### src/rtl/mc_pkg.sv
// Shared definitions for the fetch/dispatch sequencer and the execution FSMs:
// sequencer state encoding, opcode values and the opcode-to-start mapping.
package mc_pkg;

  // Opcode occupies the top nibble of the instruction word.
  localparam int OPC_W    = 4;
  // Number of execution FSMs addressed by the one-hot start mapping.
  localparam int EXEC_OPS = 4;

  typedef enum logic [2:0] {
    IDLE,
    FETCH,
    WAIT_MEM,
    DECODE,
    DISPATCH,
    EXEC,
    HALT
  } state_t;

  localparam logic [OPC_W-1:0] OPC_NOP     = 4'h0;
  localparam logic [OPC_W-1:0] OPC_ALU_IMM = 4'h1;
  localparam logic [OPC_W-1:0] OPC_ALU_REG = 4'h2;
  localparam logic [OPC_W-1:0] OPC_LOAD    = 4'h3;
  localparam logic [OPC_W-1:0] OPC_STORE   = 4'h4;
  localparam logic [OPC_W-1:0] OPC_HALT    = 4'hF;

  // Opcode -> one-hot start vector. Zero means "no execution FSM owns this
  // opcode" (NOP, HALT or undefined). Execution FSMs index the same table.
  localparam logic [EXEC_OPS-1:0] OPC_ONEHOT [16] = '{
    4'b0000,  // 0 NOP
    4'b0001,  // 1 ALU_IMM
    4'b0010,  // 2 ALU_REG
    4'b0100,  // 3 LOAD
    4'b1000,  // 4 STORE
    4'b0000, 4'b0000, 4'b0000, 4'b0000, 4'b0000,
    4'b0000, 4'b0000, 4'b0000, 4'b0000, 4'b0000,
    4'b0000   // F HALT
  };

  // An opcode is legal if it dispatches to an FSM or is handled in-line.
  function automatic logic opc_is_legal(input logic [OPC_W-1:0] opc);
    return (OPC_ONEHOT[opc] != '0) || (opc == OPC_NOP) || (opc == OPC_HALT);
  endfunction

endpackage

### src/rtl/pc_counter.sv
// Program counter: ADDR_W-bit register with synchronous load, increment and
// asynchronous active-low clear. Wraps modulo 2^ADDR_W silently.
module pc_counter #(
  parameter int ADDR_W = 8
) (
  input  logic              clk,
  input  logic              rst_n,
  input  logic              load,
  input  logic [ADDR_W-1:0] load_val,
  input  logic              inc,
  output logic [ADDR_W-1:0] cnt
);

  logic [ADDR_W-1:0] cnt_q, cnt_d;

  // Next count: load has priority over increment.
  always_comb begin
    // NOTE: default assignment first so every path drives cnt_d (no latch).
    cnt_d = cnt_q;
    if (load) begin
      cnt_d = load_val;
    end else if (inc) begin
      cnt_d = cnt_q + 1'b1;
    end
  end

  // Count register with asynchronous clear.
  always_ff @(posedge clk or negedge rst_n) begin
    // NOTE: non-blocking assignments for state so all flops update together.
    if (!rst_n) begin
      cnt_q <= '0;
    end else begin
      cnt_q <= cnt_d;
    end
  end

  assign cnt = cnt_q;

endmodule

### src/rtl/fetch_dispatch_ctrl.sv
// Instruction fetch/decode sequencer. Fetches a word at the PC into the
// instruction register, decodes the opcode, pulses a one-hot start to the
// matching execution FSM and waits for its done before fetching again.
// Optional EXEC watchdog: define FDC_WATCHDOG_EN to enable it.
module fetch_dispatch_ctrl
  import mc_pkg::*;
#(
  parameter int ADDR_W   = 8,
  parameter int INSTR_W  = 16,
  parameter int NUM_OPS  = 4,
  parameter int WDOG_MAX = 255
) (
  input  logic               clk,
  input  logic               reset,
  input  logic               run,
  output logic               mem_rd,
  output logic [ADDR_W-1:0]  pc_addr,
  input  logic [INSTR_W-1:0] mem_data,
  input  logic               mem_valid,
  output logic [INSTR_W-1:0] ir,
  output logic [NUM_OPS-1:0] op_start,
  input  logic               op_done,
  input  logic               pc_inc,
  output logic               halted,
  output logic               illegal
);

  state_t               state_q, state_d;
  logic [INSTR_W-1:0]   ir_q, ir_d;
  logic                 illegal_q, illegal_d;
  logic                 pc_adv;
  logic                 wdog_trip;
  logic [OPC_W-1:0]     opc;

  assign opc = ir_q[INSTR_W-1 -: OPC_W];

  // PC advances on instruction capture and on operand consumption in EXEC;
  // pc_inc arriving in any other state is ignored.
  assign pc_adv = ((state_q == WAIT_MEM) && mem_valid) ||
                  ((state_q == EXEC) && pc_inc);

  pc_counter #(
    .ADDR_W (ADDR_W)
  ) u_pc (
    .clk      (clk),
    .rst_n    (reset),
    .load     (1'b0),
    .load_val ('0),
    .inc      (pc_adv),
    .cnt      (pc_addr)
  );

`ifdef FDC_WATCHDOG_EN
  logic [7:0] wdog_q, wdog_d;

  // Watchdog count: cleared at dispatch, counts every EXEC cycle.
  always_comb begin
    wdog_d = wdog_q;
    if (state_q == DISPATCH) begin
      wdog_d = '0;
    end else if (state_q == EXEC) begin
      wdog_d = wdog_q + 8'd1;
    end
  end

  // Trips on the EXEC cycle in which the count reaches WDOG_MAX.
  assign wdog_trip = (state_q == EXEC) && (wdog_q == 8'(WDOG_MAX - 1));

  // Watchdog counter register.
  always_ff @(posedge clk or negedge reset) begin
    if (!reset) begin
      wdog_q <= '0;
    end else begin
      wdog_q <= wdog_d;
    end
  end
`else
  assign wdog_trip = 1'b0;
`endif

  // State register plus instruction and sticky-illegal registers.
  always_ff @(posedge clk or negedge reset) begin
    if (!reset) begin
      state_q   <= IDLE;
      ir_q      <= '0;
      illegal_q <= 1'b0;
    end else begin
      state_q   <= state_d;
      ir_q      <= ir_d;
      illegal_q <= illegal_d;
    end
  end

  // Next-state logic, instruction capture and illegal-opcode detection.
  always_comb begin
    state_d   = state_q;
    ir_d      = ir_q;
    illegal_d = illegal_q;
    unique case (state_q)
      IDLE: begin
        if (run) state_d = FETCH;
      end
      FETCH: begin
        state_d = WAIT_MEM;
      end
      WAIT_MEM: begin
        if (mem_valid) begin
          ir_d    = mem_data;
          state_d = DECODE;
        end
      end
      DECODE: begin
        if (opc == OPC_NOP) begin
          state_d = run ? FETCH : IDLE;
        end else if (opc == OPC_HALT) begin
          state_d = HALT;
        end else if (!opc_is_legal(opc)) begin
          illegal_d = 1'b1;
          state_d   = HALT;
        end else begin
          state_d = DISPATCH;
        end
      end
      DISPATCH: begin
        state_d = EXEC;
      end
      EXEC: begin
        // run is only consulted here and in DECODE, so a stop request never
        // cuts an instruction short.
        if (op_done) begin
          state_d = run ? FETCH : IDLE;
        end else if (wdog_trip) begin
          illegal_d = 1'b1;
          state_d   = HALT;
        end
      end
      HALT: begin
        state_d = HALT;
      end
      default: begin
        state_d = IDLE;
      end
    endcase
  end

  // Outputs decoded from registered state only.
  always_comb begin
    mem_rd   = (state_q == FETCH) || (state_q == WAIT_MEM);
    halted   = (state_q == HALT);
    op_start = '0;
    if (state_q == DISPATCH) begin
      op_start = NUM_OPS'(OPC_ONEHOT[opc]);
    end
  end

  assign ir      = ir_q;
  assign illegal = illegal_q;

endmodule

### config.mk
export PLATFORM = asap7
export DESIGN_NAME = fetch_dispatch_ctrl
export DESIGN_NICKNAME = d
export VERILOG_FILES = /design/src/rtl/mc_pkg.sv /design/src/rtl/pc_counter.sv /design/src/rtl/fetch_dispatch_ctrl.sv
export SDC_FILE = /design/constraint.sdc
export NUM_CORES = 1
export LEC_CHECK = 0
export BUFFER_PORTS_ARGS = -buffer_cell BUFx2_ASAP7_75t_R
export CAP_MARGIN = 0
export CORE_UTILIZATION = 45
export CORNER = BC
export CTS_CLUSTER_DIAMETER = 30
export DETAILED_ROUTE_END_ITERATION = 16
export MAX_ROUTING_LAYER = M5
export PLACE_DENSITY = 0.82
export SLEW_MARGIN = 10
export SYNTH_ARGS = -nofsm -noshare
export SYNTH_HDL_FRONTEND = slang
export SYNTH_HIERARCHICAL = 1
export SYNTH_MINIMUM_KEEP_SIZE = 0
export SYNTH_SLANG_ARGS = --single-unit
### constraint.sdc
# times in ps, capacitances in fF
create_clock -name clk -period 736 [get_ports clk]
set_input_delay 184 -clock clk [delete_from_list [all_inputs] [get_ports clk]]
set_output_delay 184 -clock clk [all_outputs]
set_load 2 [all_outputs]
# Word level (Yosys, flattened, before mapping)
# Memories as Yosys holds them, arrays and structs flattened.
# Index checks and enable logic that the tools add are counted.
# op_classes
add_sub_neg	1
order_cmp	1
n_eq_ne	10
n_mux	11
n_bitwise	4
reduce_logical	12
# op_table
op	count
case mux 3 bit (7 select lines)	1
2-to-1 mux 3 bit	4
2-to-1 mux 4 bit	3
equality test 3 bit (second input constant)	3
adder 8 x 1 -> 8 bit (second input constant)	1
equality test 3 x 2 -> 1 bit (second input constant)	2
!= test 2 bit (second input constant)	3
>= comparator 5 bit (second input constant)	1
NOT 4 -> 5 bit	1
equality test 4 bit (second input constant)	1
zero test 4 bit	1
logical OR 1 bit	4
2-to-1 mux 2 bit	2
AND reduction 4 bit	1
nonzero test 4 bit	1
equality test 3 x 1 -> 1 bit (second input constant)	1
zero test 3 bit	1
NOT 1 bit	3
AND reduction 3 bit	1
logical AND 1 bit	2
AND reduction 2 bit	1
2-to-1 mux 1 bit	1
# word_totals
regBits	28
mem_bits_ro	64
in_bits	22
out_inout_bits	31
elab_cells	44
mem_count	1
# memory_table
memory	depth	width	read_ports	rd_clocked_by_memory_dff	wr	line	rtl
(no name shown)	16	4	1	0	0	fetch_dispatch_ctrl.sv:152	op_start = NUM_OPS'(OPC_ONEHOT[opc]);

# Depth between registers and ports, before layout
# depth
word_depth	11
ltp_mapped	9
ltp_nobuf	7

# Modules after synthesis
# The synthesis kept the hierarchy.
# by_module_without_submodules
module	n_inst	cells_each	area_per_inst_um2	seq_area_each_um2
fetch_dispatch_ctrl	1	117	16.140	7.582
pc_counter	1	50	6.809	3.033

# Worst setup path before layout
# Ideal clock, no wire load.
# synth_timing
path_type	input port to flip-flop
from	input port mem_valid
to	register u_pc.cnt_q[4] (netlist: u_pc/cnt[4])
setup_ps	14.7
arrival_ps	352.1
required_time_ps	721.3
setup_slack_ps	369.2
stages	8
path_buffers	1
cell_sequence	INVx1 OR4x2 BUFx6f NAND2x1 INVx1 OR5x1 XNOR2x2 AO21x1
# synth_between
elab_chain_cells	2
# synth_rtl
item	line	rtl
start: declaration	fetch_dispatch_ctrl.sv:19	input logic mem_valid,
logical AND 1 bit	fetch_dispatch_ctrl.sv:39	assign pc_adv = ((state_q == WAIT_MEM) && mem_valid) ||
logical OR 1 bit	fetch_dispatch_ctrl.sv:39	
via pc_adv	fetch_dispatch_ctrl.sv:31	logic pc_adv;
end signal: assignment	pc_counter.sv:33	cnt_q <= cnt_d;
end: declaration	pc_counter.sv:14	logic [ADDR_W-1:0] cnt_q, cnt_d;
# The timed path passes the listed nets, and every way through them passes these cells.
# A chain may end at the register's enable or synchronous reset.

# Worst setup path after layout
# layout_timing
from	register state_q[2]
to	output port op_start[2]
# layout_between
elab_chain_cells	2
# layout_rtl
item	line	rtl
start: declaration	fetch_dispatch_ctrl.sv:28	state_t state_q, state_d;
start signal: assignment	fetch_dispatch_ctrl.sv:88	state_q <= state_d;
equality test 3 bit	fetch_dispatch_ctrl.sv:151	if (state_q == DISPATCH) begin
2-to-1 mux 4 bit	fetch_dispatch_ctrl.sv:151	
end: declaration	fetch_dispatch_ctrl.sv:21	output logic [NUM_OPS-1:0] op_start,
# Every way passes these cells.

==> metrics.csv <==
stage,metric,value,unit
power_and_ir_drop,power_density,9230,nW/um^2
power_and_ir_drop,combPwrFrac,50.9,%
synthesis,ys_seq_elements,28,
critical_path,rr_startpoint,state_q[2],
layout,drive_gt1_share,34.9,%
timing,skew,3.19,ps
route,post_drt_via_cell_ratio,6.07,
placed_design,globalplace.congestion,0.531,
clock_tree,cts_root_buf,BUFx2,
route,ant_nets,0,
floorplan,die_y,9.14,um
clock_tree,cts_buffers,3,
job,maxCapViolCount,0,
layout,syn2layout_area_growth,28.8,%
layout,diodes,0,
synthesis,yosysSeqAreaShare,46.3,%
route,wl_m4,36,um
power_and_ir_drop,swShare,41.4,%
power_and_ir_drop,p_clk_share,7.9,%
route,dr.pass1.iters,2,
route,wl_m2,179,um
power_and_ir_drop,power,273,uW
critical_path,critPathKind,reg2out,
timing,finalSetupViolations,0,
layout,nNetsFinal,279,
power_and_ir_drop,p_int,160,uW
timing,drv_slew,0,
placed_design,portBuffers,52,
layout,final_common_cell,BUFx2,
timing,finalSetupTns,0,ps
layout,register_area,10.6,um^2
power_and_ir_drop,p_sw,113,uW
grt,grt_pass1_wl,731,um
synthesis,netlist_area,22.9,um^2
clock_tree,clockBufferDepth,2,
synthesis,avgSynthCellArea,0.137,um^2
layout,postLayoutCellArea,29.6,um^2
placed_design,dp_hpwl,345,um
layout,final_util,59.5,%
layout,layout_common_cells,"55 x BUFx2, 29 x INVx1, 28 x DFFASRHQNx1, 28 x TIEHIx1",
floorplan,die-area,83.6,um^2
floorplan,start_util,46.2,%
floorplan,num_io_pins,53,
critical_path,cp_top_family,flip-flops,
synthesis,yosysTopAreaCell,DFFASRHQNx1,
power_and_ir_drop,p_leak,0.0130,uW
critical_path,critPathLaunchType,flop,
critical_path,endpoint_kind,primary output,
route,drtIter0Drc,33,
layout,fillers,289,
timing,hold_viol_final,0,
grt,grt_pass1_vias,1661,
timing,max_freq,2410,MHz
clock_tree,insertion_delay,36,ps
layout,fin_cells,307,
power_and_ir_drop,ir_worst_vdd,0.00180,V
floorplan,dieWidth,9.14,um
critical_path,crit_buf_inv,2,
placed_design,place_area,29.3,um^2
clock_tree,cts_tree,built,
clock_tree,cts_max_level,1,
synthesis,ys_top_cells_by_area,"DFFASRHQNx1 46%, AND5x1 9.1%, AO21x1 6.9%, INVx1 5.5%, AO21x2 4.4%",
clock_tree,cts_hold_buffers,0,
synthesis,ys_types,29,
critical_path,cpPeakStageDelay,92,ps
synthesis,synth_top_cell_area_share,46.3,%
grt,overflow,0,
placed_design,place_inst,304,
timing,finalCriticalPeriod,415,ps
critical_path,critical_path_peak_fanout,24,
critical_path,cp_data_required_time,552,ps
critical_path,cpMaxStageDelayCell,DFFASRHQNx1,
synthesis,yosys_warnings,33,
worst_hold_path,hp-class,reg2reg,
floorplan,core,49.7,um^2
timing,grt_setup_unrepaired,no,
timing,slew_headroom,61.1,%
status,outcome,finished clean,
floorplan,rows,26,
clock_tree,clkSinkCount,28,
critical_path,cp_data_arrival_time,231,ps
critical_path,cp_cell_sequence,INVx3 > AND5x1 > AND3x1 > BUFx2,
critical_path,cp-startpoint,state_q[2],
timing,period_share,56.4,%
clock_tree,cts-resized-gates,0,
route,drc,0,
clock_tree,cts_setup_buffers,0,
timing,tightest_slew,124,ps
clock_tree,clk_pin_slew_worst_paths,32,ps
grt,grt_max_degree,29,
layout,multi_input_area,9.96,um^2
power_and_ir_drop,seqPwrFrac,41.2,%
worst_hold_path,min_from,illegal,
route,via_count,1865,
grt,grt_usage,8.51,%
synthesis,synth_cells,167,
route,wl_per_cell,1.47,um
route,wl,452,um
route,wl_m3,205,um
## synthesized netlist by cell type
master	count
INVx1	29
DFFASRHQNx1	28
AND5x1	18
AO21x1	18
AO21x2	10
AND2x2	8
AND3x1	6
BUFx2	6
AND4x1	5
OR4x1	5
INVx3	3
NAND2x1	3
OA21x2	3
OR2x2	3
XNOR2x2	3
BUFx3	2
OAI21x1	2
OR5x1	2
TIEHIx1	2
XNOR2x1	2
AO22x2	1
AOI22x1	1
BUFx6f	1
NOR2x1	1
OA33x2	1
OR3x1	1
OR4x2	1
TIELOx1	1
XOR2x2	1
## final timing paths
kind	to	cells after the start	slack (ps)
max in group asynchronous	u_pc/cnt[4]	1	559
min reg2reg	illegal	2	46
min	illegal	2	46
max reg2reg	u_pc/cnt[4]	7	422
max	op_start[2]	4	321
min in group asynchronous	illegal	1	155
## layer usage
layer | GRT usage, % | vias up | part of all wire [%]
M4 | 0.910 | 36 | 8.0
M5 | 3.15 | 0 | 6.9
M1 | - | 715 | -
M2 | 15.7 | 970 | 40
M7 | - | - | 0
M6 | - | 0 | 0
M3 | 12.3 | 144 | 45
## final cells by class
cell class	count	area share, %
inverter	32	5.03
tap	52	5.13
timing repair buffer	52	12.8
tie	45	6.66
clock buffer	3	0.740
sequential	28	35.9
multi-input combinational	95	33.7
## cells by family (layout without fill, tap and decap cells)
kind of cell | count (synthesis) | in the layout | synth area share (%)
simple gates | 53 | 53 | 23.5
xor+xnor | 6 | 6 | 4.32
compound gates | 36 | 36 | 15.6
flops | 28 | 28 | 46.3
other cells | 3 | 45 | 0.572
buf+inv | 41 | 87 | 9.78
## sequential cells by signal, indices dropped and copies added, names as in the netlist
register,flops
u_pc/cnt,8
state_q,3
illegal,1
ir,16
## power by group through the flow
stage          clock network (uW)  logic, uW  registers, uW
2_1_floorplan                   0        123           99.7
3_3_place_gp                    0        138            114
3_5_place_dp                    0        139            114
4_1_cts                      21.9        140            112
5_1_grt                      23.2        145            114
6_report                     21.5        139            112
## worst reg2reg max path: stages (launching register included)
cell and delay, ps:
DFFASRHQNx1 94, INVx3 27, OR4x2 55, NAND2x1 36, INVx1 22, OR5x1 37
XNOR2x2 22, AO21x1 13
## through the flow
stage                     setup slack [ps]  hold slack (ps)
after global routing                   314             47.4
after floorplan                        369             50.5
after CTS                              323             46.8
final                                  321             46.2
after detailed placement               325             46.0
after global placement                 328             45.9
Power figures use the tool's default switching activity.
